## src/rtl/hack_pkg.sv

```systemverilog
// Shared definitions for the 4-way word demultiplexer slice.
//   HACK_WORD : default data width
//   CH_A..CH_D: channel index constants for sel
//   EMPTY/FULL: one-entry slot state encoding
//   onehot4   : 2-bit index to 4-bit one-hot decode
package hack_pkg;

  localparam int unsigned HACK_WORD = 16;

  localparam logic [1:0] CH_A = 2'b00;
  localparam logic [1:0] CH_B = 2'b01;
  localparam logic [1:0] CH_C = 2'b10;
  localparam logic [1:0] CH_D = 2'b11;

  localparam logic EMPTY = 1'b0;
  localparam logic FULL  = 1'b1;

  function automatic logic [3:0] onehot4(input logic [1:0] s);
    return 4'b0001 << s;
  endfunction

endpackage

```

## src/rtl/dmux4way16_buf_if.sv

```systemverilog
// Bus bundle for dmux4way16_buf.
//   in/sel/in_valid/in_ready        : input word handshake
//   out_k/valid_k/ready_k (k=a..d)  : per-channel output handshakes
// Modports: master = producer/consumer side, slave = demux block.
interface dmux4way16_buf_if
  import hack_pkg::*;
#(
  parameter int unsigned WIDTH = HACK_WORD
);

  logic [WIDTH-1:0] in;
  logic [1:0]       sel;
  logic             in_valid;
  logic             in_ready;

  logic [WIDTH-1:0] out_a, out_b, out_c, out_d;
  logic             valid_a, valid_b, valid_c, valid_d;
  logic             ready_a, ready_b, ready_c, ready_d;

  modport master (
    output in, sel, in_valid,
    input  in_ready,
    input  out_a, out_b, out_c, out_d,
    input  valid_a, valid_b, valid_c, valid_d,
    output ready_a, ready_b, ready_c, ready_d
  );

  modport slave (
    input  in, sel, in_valid,
    output in_ready,
    output out_a, out_b, out_c, out_d,
    output valid_a, valid_b, valid_c, valid_d,
    input  ready_a, ready_b, ready_c, ready_d
  );

endinterface

```

## src/rtl/dmux4way16_buf_slot.sv

```systemverilog
// dmux_slot: one-entry output register with valid/ready handshake.
//   clk, reset : clock, synchronous active-high reset
//   load, din  : write din into the slot this cycle
//   ready      : consumer takes the held word this cycle
//   valid,dout : slot holds an undelivered word / held data
// The parent only asserts load when the slot is EMPTY or draining this
// cycle, so load takes priority and a drain+load keeps the slot FULL.
module dmux_slot
  import hack_pkg::*;
#(
  parameter int unsigned WIDTH = HACK_WORD
) (
  input  logic             clk,
  input  logic             reset,
  input  logic             load,
  input  logic [WIDTH-1:0] din,
  input  logic             ready,
  output logic             valid,
  output logic [WIDTH-1:0] dout
);

  logic state;

  always_ff @(posedge clk) begin
    if (reset) begin
      state <= EMPTY;
      dout  <= '0;
    end else if (load) begin
      state <= FULL;
      dout  <= din;
    end else if (state == FULL && ready) begin
      state <= EMPTY;
    end
  end

  assign valid = (state == FULL);

endmodule

```

## src/rtl/dmux4way16_buf.sv

```systemverilog
// dmux4way16_buf: routes one input word per transfer to channel a/b/c/d
// selected by sel, each channel buffered in a one-entry register.
//   clk, reset : clock, synchronous active-high reset
//   bus        : dmux4way16_buf_if.slave (input handshake + 4 channels)
// Optional (macro DMUX4WAY16_BUF_COUNT_EN):
//   cnt_sel    : selects which per-channel drain counter to read
//   cnt_out    : combinational read of that 16-bit wrapping counter
// in_ready looks only at the currently selected channel, so a full
// channel stalls only words addressed to it.
module dmux4way16_buf
  import hack_pkg::*;
#(
  parameter int unsigned WIDTH = HACK_WORD
) (
  input  logic              clk,
  input  logic              reset,
  dmux4way16_buf_if.slave   bus
`ifdef DMUX4WAY16_BUF_COUNT_EN
  ,
  input  logic [1:0]        cnt_sel,
  output logic [15:0]       cnt_out
`endif
);

  logic [3:0]       rdy;
  logic [3:0]       vld;
  logic [3:0]       load;
  logic             in_ready;
  logic [WIDTH-1:0] dout [4];

  assign rdy      = {bus.ready_d, bus.ready_c, bus.ready_b, bus.ready_a};
  assign in_ready = ~vld[bus.sel] | rdy[bus.sel];
  assign load     = onehot4(bus.sel) & {4{bus.in_valid & in_ready}};

  for (genvar k = 0; k < 4; k++) begin : g_slot
    dmux_slot #(.WIDTH(WIDTH)) u_slot (
      .clk   (clk),
      .reset (reset),
      .load  (load[k]),
      .din   (bus.in),
      .ready (rdy[k]),
      .valid (vld[k]),
      .dout  (dout[k])
    );
  end

  assign bus.in_ready = in_ready;
  assign bus.out_a    = dout[CH_A];
  assign bus.out_b    = dout[CH_B];
  assign bus.out_c    = dout[CH_C];
  assign bus.out_d    = dout[CH_D];
  assign bus.valid_a  = vld[CH_A];
  assign bus.valid_b  = vld[CH_B];
  assign bus.valid_c  = vld[CH_C];
  assign bus.valid_d  = vld[CH_D];

`ifdef DMUX4WAY16_BUF_COUNT_EN
  logic [3:0]  drain;
  logic [15:0] cnt [4];

  assign drain = vld & rdy;

  always_ff @(posedge clk) begin
    if (reset) begin
      for (int unsigned k = 0; k < 4; k++) cnt[k] <= '0;
    end else begin
      for (int unsigned k = 0; k < 4; k++)
        if (drain[k]) cnt[k] <= cnt[k] + 16'd1;
    end
  end

  assign cnt_out = cnt[cnt_sel];
`endif

endmodule

```

## src/flat_wrapper.sv

```systemverilog
// flat-port wrapper written by rule: the top's interface ports become plain ports
module dmux4way16_buf_flat import hack_pkg::*;
#(
  parameter int unsigned WIDTH = HACK_WORD
)
  (clk, reset, bus_in, bus_sel, bus_in_valid, bus_in_ready, bus_out_a, bus_out_b, bus_out_c, bus_out_d, bus_valid_a, bus_valid_b, bus_valid_c, bus_valid_d, bus_ready_a, bus_ready_b, bus_ready_c, bus_ready_d);
  dmux4way16_buf_if #(.WIDTH(WIDTH)) bus_i ();
  input  logic clk;
  input  logic reset;
  input wire logic [$bits(bus_i.in)-1:0] bus_in;
  input wire logic [$bits(bus_i.sel)-1:0] bus_sel;
  input wire logic [$bits(bus_i.in_valid)-1:0] bus_in_valid;
  output wire logic [$bits(bus_i.in_ready)-1:0] bus_in_ready;
  output wire logic [$bits(bus_i.out_a)-1:0] bus_out_a;
  output wire logic [$bits(bus_i.out_b)-1:0] bus_out_b;
  output wire logic [$bits(bus_i.out_c)-1:0] bus_out_c;
  output wire logic [$bits(bus_i.out_d)-1:0] bus_out_d;
  output wire logic [$bits(bus_i.valid_a)-1:0] bus_valid_a;
  output wire logic [$bits(bus_i.valid_b)-1:0] bus_valid_b;
  output wire logic [$bits(bus_i.valid_c)-1:0] bus_valid_c;
  output wire logic [$bits(bus_i.valid_d)-1:0] bus_valid_d;
  input wire logic [$bits(bus_i.ready_a)-1:0] bus_ready_a;
  input wire logic [$bits(bus_i.ready_b)-1:0] bus_ready_b;
  input wire logic [$bits(bus_i.ready_c)-1:0] bus_ready_c;
  input wire logic [$bits(bus_i.ready_d)-1:0] bus_ready_d;
  assign bus_i.in = bus_in;
  assign bus_i.sel = bus_sel;
  assign bus_i.in_valid = bus_in_valid;
  assign bus_in_ready = bus_i.in_ready;
  assign bus_out_a = bus_i.out_a;
  assign bus_out_b = bus_i.out_b;
  assign bus_out_c = bus_i.out_c;
  assign bus_out_d = bus_i.out_d;
  assign bus_valid_a = bus_i.valid_a;
  assign bus_valid_b = bus_i.valid_b;
  assign bus_valid_c = bus_i.valid_c;
  assign bus_valid_d = bus_i.valid_d;
  assign bus_i.ready_a = bus_ready_a;
  assign bus_i.ready_b = bus_ready_b;
  assign bus_i.ready_c = bus_ready_c;
  assign bus_i.ready_d = bus_ready_d;
  dmux4way16_buf #(.WIDTH(WIDTH)) u_core (.clk(clk), .reset(reset), .bus(bus_i));
endmodule
```

## config.mk

```make
export PLATFORM = ihp-sg13g2
export DESIGN_NAME = dmux4way16_buf_flat
export DESIGN_NICKNAME = d
export VERILOG_FILES = /design/src/rtl/hack_pkg.sv /design/src/rtl/dmux4way16_buf_if.sv /design/src/rtl/dmux4way16_buf_slot.sv /design/src/rtl/dmux4way16_buf.sv /design/src/flat_wrapper.sv
export SDC_FILE = /design/constraint.sdc
export NUM_CORES = 1
export LEC_CHECK = 0
export BUFFER_PORTS_ARGS = -buffer_cell sg13g2_buf_2
export CORE_ASPECT_RATIO = 1.2
export CORE_UTILIZATION = 40
export DETAILED_ROUTE_END_ITERATION = 10
export PLACE_DENSITY_LB_ADDON = 0.3
export REMOVE_ABC_BUFFERS = 1
export SLEW_MARGIN = 20
export SYNTH_ARGS = -nofsm -noshare
export SYNTH_HDL_FRONTEND = slang
export SYNTH_SLANG_ARGS = --single-unit
```

## constraint.sdc

```tcl
create_clock -name clk -period 1.7 [get_ports clk]
set_input_delay 0.34 -clock clk [delete_from_list [all_inputs] [get_ports clk]]
set_output_delay 0.34 -clock clk [all_outputs]
set_load 0.01 [all_outputs]
```

==> results of run 1 <==
[cells by family after synthesis]
| family | Yosys count | share of synthesized area (%) |
|---|---|---|
| AO/OA/AOI/OAI | 4 | 0.6458 |
| AND/OR/NAND/NOR | 90 | 14.63 |
| multiplexers | 65 | 21.34 |
| flip-flops | 68 | 59.28 |
| buffers and inverters | 18 | 3.972 |
| other | 1 | 0.1292 |
[cells in the final DEF (no fill, tap or decap), drive strengths merged]
cell type and count:
mux2 64, tiehi 68, nand3 3, buf 133, nor2b 82, nand4 1, a21oi 4, mux4 1
dfrbpq 68, inv 13, nand2b 4
[layer usage]
metal	share of wire (%)	wire, microns
Metal2	59	6451
Metal3	40	4446
Metal4	0.90	99
Metal5	0	0
[flip-flops by register name, indices dropped and copies added (netlist names)]
signal and count:
u_core.g_slot.u_slot.dout 64, u_core.g_slot.u_slot.valid 4
[worst min-delay path by stage]
stage | start | end | depth (start not counted)
after floorplan | u_core.g_slot[3].u_slot.valid | u_core.g_slot[3].u_slot.valid | 2
after global placement | u_core.g_slot[3].u_slot.valid | u_core.g_slot[3].u_slot.valid | 2
after detailed placement | u_core.g_slot[1].u_slot.valid | u_core.g_slot[1].u_slot.valid | 2
after CTS | bus_in_valid | u_core.g_slot[3].u_slot.valid | 3
after global routing | bus_in_valid | u_core.g_slot[3].u_slot.valid | 3
final | bus_in_valid | u_core.g_slot[3].u_slot.valid | 3
[final cells by class]
| cell class | instances | area, sq um | area share (%) |
|---|---|---|---|
| Inverter | 1 | 5.443 | 0.07389 |
| Clock buffer | 17 | 391.9 | 5.320 |
| Multi-Input combinational cell | 159 | 2058 | 27.93 |
| Clock inverter | 12 | 65.32 | 0.8867 |
| Sequential cell | 68 | 3331 | 45.22 |
| Tie cell | 68 | 493.5 | 6.700 |
| Timing Repair Buffer | 116 | 1022 | 13.87 |
[power breakdown]
group / switching [uW] / internal, uW
Clock: 463 / 730
Combinational: 113 / 123
Sequential: 15.4 / 2230
[metrics by stage]
step	utilization [%]	area, sq um
CTS	54.92	7366
detailed placement	51.52	6909
floorplan	-	5888
global placement	51.52	6909
finish	54.92	7366
global route	54.92	7366
[worst register-to-register path, delay by kind of cell, from the launching register on]
family	cells	stage delay, ns
buf+inv	1	0.29
flops	1	0.18
mux	1	0.18
simple gates	2	0.41
==> impl_metrics.toml, run 1 <==
[sta]
max_freq_mhz = 801.2
worst_pin_slew_ns = 0.3649
finalSetupViolCount = 0
grt_setup_unrepaired = "false"
maxSlewHeadroom_pct = 85.45
layout_min_cycle_time_ns = 1.248
drv_fanout = 1
slew_viol_final = 0
finalCritPeriodShare_pct = 73.42
hold_viol = 0
fin_ws_ns = 0.4519
setup-tns-final_ns = 0
whs_ns = 0.2357
fin_skew_ns = 0.002885

[cells_and_area]
stdcell_count = 441
area_growth_pct = 31.09
num-fill-cells = 738
drive_above_1_share_pct = 26.53
diodes = 0
final_nets = 456

[worst_setup_path]
critical_path_depth = 3
slowest_delay_ns = 0.21
r2r-start = "u_core.g_slot[1].u_slot.valid"
path_class = "flip-flop to output pin"
worst-path-buf-inv = 1
cp_data_required_time_ns = 1.36
worstPathMaxFanout = 3
cp_slowest_cell = "mux4_1"
cp_top_family = "multiplexers"
r2r_slack_ns = 0.52
endpoint_kind = "output pin"
crit_start = "u_core.g_slot[1].u_slot.valid"
crit_chain = "nand2b_1 -> mux4_1 -> buf_2"
r2r_end = "u_core.g_slot[1].u_slot.dout[0]"
arrival_ns = 0.91
endpoint = "bus_in_ready"
rr_worst_depth = 4
cp-start-kind = "flip-flop"

[placed_design]
pre_cts_slack_ns = 0.2449
hpwl_mm = 8.639
dp_cells = 412
numPortBuffers = 93
place_congestion = 0.4888

[global_route]
grtUsagemetal4_pct = 0
globalRoutemetal3Util_pct = 9.989
grt-ovfl-total = 0
busiest_layer = "Metal2"
grt_antenna_before_repair = 0
grt_pass1_vias = 2395
use_metal2_pct = 17.31
grt_pass1_wl_mm = 16.71
grt_max_degree = 17
grt.total_usage_pct = 6.629

[yosys]
syn_area_sq_um = 5619
syn_inst = 246
synth_cell_types = 14
synth_warnings = 1
yosysTopAreaCell = "dfrbpq_1"
synth_ff_type = "dfrbpq_1"
yosysTopAreaCellShare_pct = 59.28
synth_area_leaders = "dfrbpq_1 59%, mux2_1 21%, nor2b_1 13%"
ys_ff_latch = 68
yosysMostFrequentCell = "nor2b_1"
ys_seq_area_share_pct = 59.28
syn_avg_cell_area_sq_um = 22.84
synthTopCellsByCount = "81 x nor2b_1, 68 x dfrbpq_1, 64 x mux2_1, 9 x buf_1"

[drt]
firstDrtPassIters = 4
vias_per_cell = 4.887
drtAntennaViolNets = 0
wl_per_cell_microns = 24.94
drcViolationCount = 0
drt_iter0_drc = 88
drt-total-wl_mm = 11.00
vias = 2155

[clock_network]
root_buffer = "buf_4"
cts_hold_buf = 0
cts_tree = "built"
cts_buffer_depth = 2
cts_setup_buffers = 0
clock_sinks = 68
clock_latency_ns = 0.33
cts_resized = 0
htree_levels = 4
clk_pin_slew_ns = 0.03
numCtsBuffers = 17

[run_status]
violations = "max-fanout violations"
status = "complete, but fails checks"

[die]
start_util_pct = 41.90
core_area_sq_um = 13410
die_x_microns = 143.2
die_area_sq_um = 23600
std_cell_rows = 33
io_pins = 94
die_h_microns = 164.8
tap_cells = 0

[power_and_ir_drop]
irDropWorstVdd_v = 0.005631
leakagePower_uw = 0.4208
total_power_uw = 3676
pwr_density_cell_nw_per_um2 = 499.0

[job]
max_cap_viol_count = 0

[hold_path]
hold_class = "input pin to flip-flop"
(Power assumes the default switching activity.)
==> run 2: changes to the inputs <==
- clock period: 1.7 -> 1.2 ns (I/O delays scaled with it)
==> run 2 against run 1 <==
The run still ends with max-fanout violations unresolved. Worst setup slack lost 0.40 ns. Flip-flop and latch count stayed put. Register-to-register slack lost 0.30 ns. Design area grew 2.0%. Core utilization up 1.1 points. Sequential power rose by 41%. First-iteration DRC count shrank 11%. Die area is the same. Total power increased by 41%. Final cell count up 2.5%. Critical endpoint unchanged.
==> impl_metrics.toml, run 2 (synthesized netlist as in run 1, its figures left out) <==
[sta]
fin_ws_ns = 0.04969
maxSlewHeadroom_pct = 90.24
finalSetupViolCount = 0
fin_skew_ns = 0.002362
max_freq_mhz = 869.3
layout_min_cycle_time_ns = 1.150
setup-tns-final_ns = 0
grt_setup_unrepaired = "true"
hold_viol = 0
worst_pin_slew_ns = 0.2448
finalCritPeriodShare_pct = 95.86
drv_fanout = 1
slew_viol_final = 0

[placed_design]
place_congestion = 0.4875
pre_cts_slack_ns = 0.08662
numPortBuffers = 93
placed_area_sq_um = 7031
hpwl_mm = 8.583

[global_route]
grt_pass1_wl_mm = 16.37
grt_max_degree = 17
grt-ovfl-total = 0
grt_pass1_vias = 2361
grt.total_usage_pct = 6.551
grt_antenna_before_repair = 0

[drt]
vias = 2151
drtAntennaViolNets = 0
wl_per_cell_microns = 24.13
vias_per_cell = 4.759
drt-total-wl_mm = 10.91
drcViolationCount = 0
firstDrtPassIters = 4
drt_iter0_drc = 78

[worst_setup_path]
cp_top_family = "multiplexers"
r2r_end = "u_core.g_slot[2].u_slot.dout[4]"
critical_path_depth = 3
worst-path-buf-inv = 1
rr_worst_depth = 5
r2r_slack_ns = 0.22
cp-start-kind = "flip-flop"
r2r-start = "u_core.g_slot[2].u_slot.valid"
cp_slowest_cell = "mux4_1"
worstPathMaxFanout = 3
arrival_ns = 0.91
cp_data_required_time_ns = 0.96
path_class = "flip-flop to output pin"
endpoint_kind = "output pin"
crit_chain = "nand2b_1 -> mux4_1 -> buf_2"
slowest_delay_ns = 0.21

[hold_path]
min_to = "u_core.g_slot[3].u_slot.valid"
min_path_cells = 3
hold_class = "input pin to flip-flop"
min_from = "bus_in_valid"

[cells_and_area]
final_cell_mix = "98 x buf_2, 81 x nor2b_1, 68 x dfrbpq_1, 68 x tiehi, 64 x mux2_1"
diodes = 0
final_common_cell = "buf_2"
area_growth_pct = 33.77
drive_above_1_share_pct = 26.77
ff_latch_area_sq_um = 3331
design_area_sq_um = 7517
num-fill-cells = 753
largest_register = "u_core.g_slot.u_slot.dout"
final_nets = 467
largest_reg_flops = 64
multi_input_area_sq_um = 2058
fin_util_pct = 56.05

[die]
die_h_microns = 164.8
die_x_microns = 143.2
start_util_pct = 41.90
io_pins = 94
die_area_sq_um = 23600
std_cell_rows = 33
tap_cells = 0
core_area_sq_um = 13410

[power_and_ir_drop]
irDropWorstVdd_v = 0.006478
pwr_density_cell_nw_per_um2 = 691.7
leakagePower_uw = 0.4101

[run_status]
violations = "max-fanout violations"
status = "complete, but fails checks"

[clock_network]
clock_latency_ns = 0.33
cts_resized = 0
clock_sinks = 68
root_buffer = "buf_4"
cts_tree = "built"
clk_pin_slew_ns = 0.03
cts_buffer_depth = 2
numCtsBuffers = 17
htree_levels = 4
cts_hold_buf = 0

[job]
max_cap_viol_count = 0
-- run 2: layout make-up --
class,instances,share of cell area [%]
inverter,1,0.07241
clock buffer,17,5.214
multi-input combinational,159,27.37
timing repair buffer,127,15.59
clock inverter,12,0.8689
sequential,68,44.32
tie,68,6.565
-- run 2: where the power goes --
| group | internal [uW] | switching [uW] |
|---|---|---|
| Sequential | 3160 | 22.4 |
| Combinational | 187 | 162 |
| Clock | 1030 | 632 |
-- run 2: timing repair --
item | 4_1_cts | 5_1_grt
endpoints found under the hold margin | 0 | 0
setup endpoints to repair | 0 | 1
setup buffers | 0 | 4
-- run 2: worst min-delay path: cells and delay by family --
family / cells / cell delay, ns
buf+inv: 1 / 0.07
compound gates: 1 / 0.07
simple gates: 1 / 0.06
-- run 2: layer usage --
metal / part of all wire (%) / routed length, microns / global-route usage (%) / up-vias
Metal5: 0 / 0 / 0 / -
Metal4: 0.18 / 20 / 0 / 0
Metal3: 40 / 4340 / 9.684 / 6
Metal2: 60 / 6547 / 17.35 / 931
Metal1: - / - / - / 1214
-- run 2: metrics by stage --
step | power [uW] | hold slack, ns | instances
after floorplan | 3395 | 0.2927 | 296
after global placement | 3558 | 0.3233 | 419
after detailed placement | 3564 | 0.3316 | 419
after CTS | 5243 | 0.1168 | 448
after global routing | 5401 | 0.1139 | 452
final | 5199 | 0.1399 | 452
-- run 2: how the worst max path moves through the flow --
| stage | startpoint | endpoint | slack [ns] |
|---|---|---|---|
| global placement | bus_sel[1] | u_core.g_slot[3].u_slot.dout[15] | 0.10 |
| global route | u_core.g_slot[3].u_slot.valid | bus_in_ready | -0.01 |
| CTS | u_core.g_slot[1].u_slot.valid | bus_in_ready | 0.03 |
| finish | u_core.g_slot[3].u_slot.valid | bus_in_ready | 0.05 |
| detailed placement | bus_in_valid | u_core.g_slot[2].u_slot.dout[4] | 0.09 |
| floorplan | bus_ready_b | u_core.g_slot[1].u_slot.dout[0] | -0.25 |
==> run 3: changes to the inputs <==
- CORE_MARGIN: not set -> 22
==> run 3 against run 2 <==
The flow still finishes with violations (max-fanout violations). First-iteration DRC count fell by 24%. Hold slack got worse by 0.0070 ns. Via count rose by 0.56%. Clock skew barely moved. Routed wire length rose by 7.0%. Final cell count rose by 0.88%. Critical path type unchanged. Critical endpoint unchanged. Highest routed layer unchanged.
==> impl_metrics.toml, run 3 (synthesized netlist as in run 1, its figures left out) <==
[run_status]
status = "complete, but fails checks"
violations = "max-fanout violations"

[placed_design]
placed_area_sq_um = 7013
dp_cells = 421
hpwl_mm = 9.170
place_congestion = 0.5152
numPortBuffers = 93

[worst_setup_path]
worstPathMaxFanout = 2
cp-start-kind = "flip-flop"
rr_worst_depth = 6
path_class = "flip-flop to output pin"
arrival_ns = 0.92
cp_data_required_time_ns = 0.96
endpoint_kind = "output pin"
crit_start = "u_core.g_slot[3].u_slot.valid"
r2r-start = "u_core.g_slot[1].u_slot.valid"

[sta]
finalCritPeriodShare_pct = 96.48
hold_viol = 0
drv_fanout = 1
slew_viol_final = 0
fin_skew_ns = 0.002424
maxSlewHeadroom_pct = 90.47
layout_min_cycle_time_ns = 1.158
max_freq_mhz = 863.8
finalSetupViolCount = 0
grt_setup_unrepaired = "true"
worst_pin_slew_ns = 0.2390

[drt]
drt-total-wl_mm = 11.67
wl_per_cell_microns = 25.59
vias = 2163
drtAntennaViolNets = 0
firstDrtPassIters = 4
vias_per_cell = 4.743
drcViolationCount = 0
drt_iter0_drc = 59

[clock_network]
clock_sinks = 68
clock_latency_ns = 0.34
numCtsBuffers = 17
cts_tree = "built"
cts_buffer_depth = 2
root_buffer = "buf_4"
clk_pin_slew_ns = 0.03
htree_levels = 4

[cells_and_area]
area_growth_pct = 33.74
stdcell_count = 456
final_nets = 471
num-fill-cells = 766
diodes = 0
final_common_cell = "buf_2"
drive_above_1_share_pct = 26.32
final_cell_mix = "98 x buf_2, 81 x nor2b_1, 68 x tiehi"
largest_register = "u_core.g_slot.u_slot.dout"
design_area_sq_um = 7515
largest_reg_flops = 64

[hold_path]
min_path_cells = 3
min_from = "bus_in_valid"
hold_class = "input pin to flip-flop"

[die]
die_x_microns = 152.2
std_cell_rows = 34
tap_cells = 0
die_area_sq_um = 26460
die_h_microns = 173.8
core_area_sq_um = 13880
start_util_pct = 40.48
io_pins = 94

[job]
max_cap_viol_count = 0

[global_route]
grt.total_usage_pct = 6.250
grt_pass1_wl_mm = 17.62
grt_max_degree = 17
grt_pass1_vias = 2433
grt_antenna_before_repair = 0
grt-ovfl-total = 0

[power_and_ir_drop]
irDropWorstVdd_v = 0.005331
pwr_density_cell_nw_per_um2 = 696.0
leakagePower_uw = 0.4409
## run 3: cell count changes in the layout (fill, tap and decap cells not counted)
cell | previous run | this run
dfrbpq_1 | 68 | 67
dfrbpq_2 | 0 | 1
buf_8 | 20 | 18
buf_1 | 24 | 30
## run 3: where the power goes
group          internal, uW  switching [uW]
clock                  1030             664
combinational           185             163
sequential             3160            22.0
## run 3: what timing repair did
item | CTS | global route
resized for setup | 1 | 0
hold buffers | 0 | 0
setup buffers | 4 | 2
endpoints found under the hold margin | 0 | 0
setup endpoints to repair | 1 | 1
## run 3: layer usage
metal | wire length, microns | GRT usage (%) | vias up
Metal4 | 74 | 0 | 0
Metal2 | 6977 | 17.10 | 927
Metal5 | 0 | 0 | -
Metal1 | - | - | 1225
Metal3 | 4619 | 8.925 | 11
## run 3: cell type report
cell class                      count  area (sq um)  area share (%)
Clock inverter                     12         65.32          0.8691
Clock buffer                       17         391.9           5.215
Sequential cell                    68          3333           44.35
Inverter                            1         5.443         0.07243
Tie cell                           68         493.5           6.567
Multi-Input combinational cell    159          2058           27.38
Timing Repair Buffer              131          1168           15.55
## run 3: metrics by stage
stage / power, uW / worst slack, ns / hold WS (ns) / util (%) / setup TNS (ns)
finish: 5231 / 0.04227 / 0.1329 / 54.14 / 0
CTS: 5274 / 0.005855 / 0.1154 / 54.04 / 0
global route: 5403 / -0.04031 / 0.1325 / 54.14 / -0.1496
detailed placement: 3563 / 0.08039 / 0.3404 / 50.52 / 0
global placement: 3557 / 0.08954 / 0.3351 / 50.52 / 0
floorplan: 3395 / -0.2467 / 0.2927 / - / -6.786
## run 3: critical path: stages (launching register included)
cell and delay, ns:
dfrbpq_1 0.18, nand2b_1 0.09, mux4_1 0.22, buf_2 0.10
## run 3: path summary, 6_finish.rpt
kind	to	slack, ns
worst max-delay path	bus_in_ready	0.04
worst min-delay path	u_core.g_slot[3].u_slot.valid	0.13
worst max register to register	u_core.g_slot[1].u_slot.dout[12]	0.09
worst min register to register	u_core.g_slot[2].u_slot.dout[10]	0.38
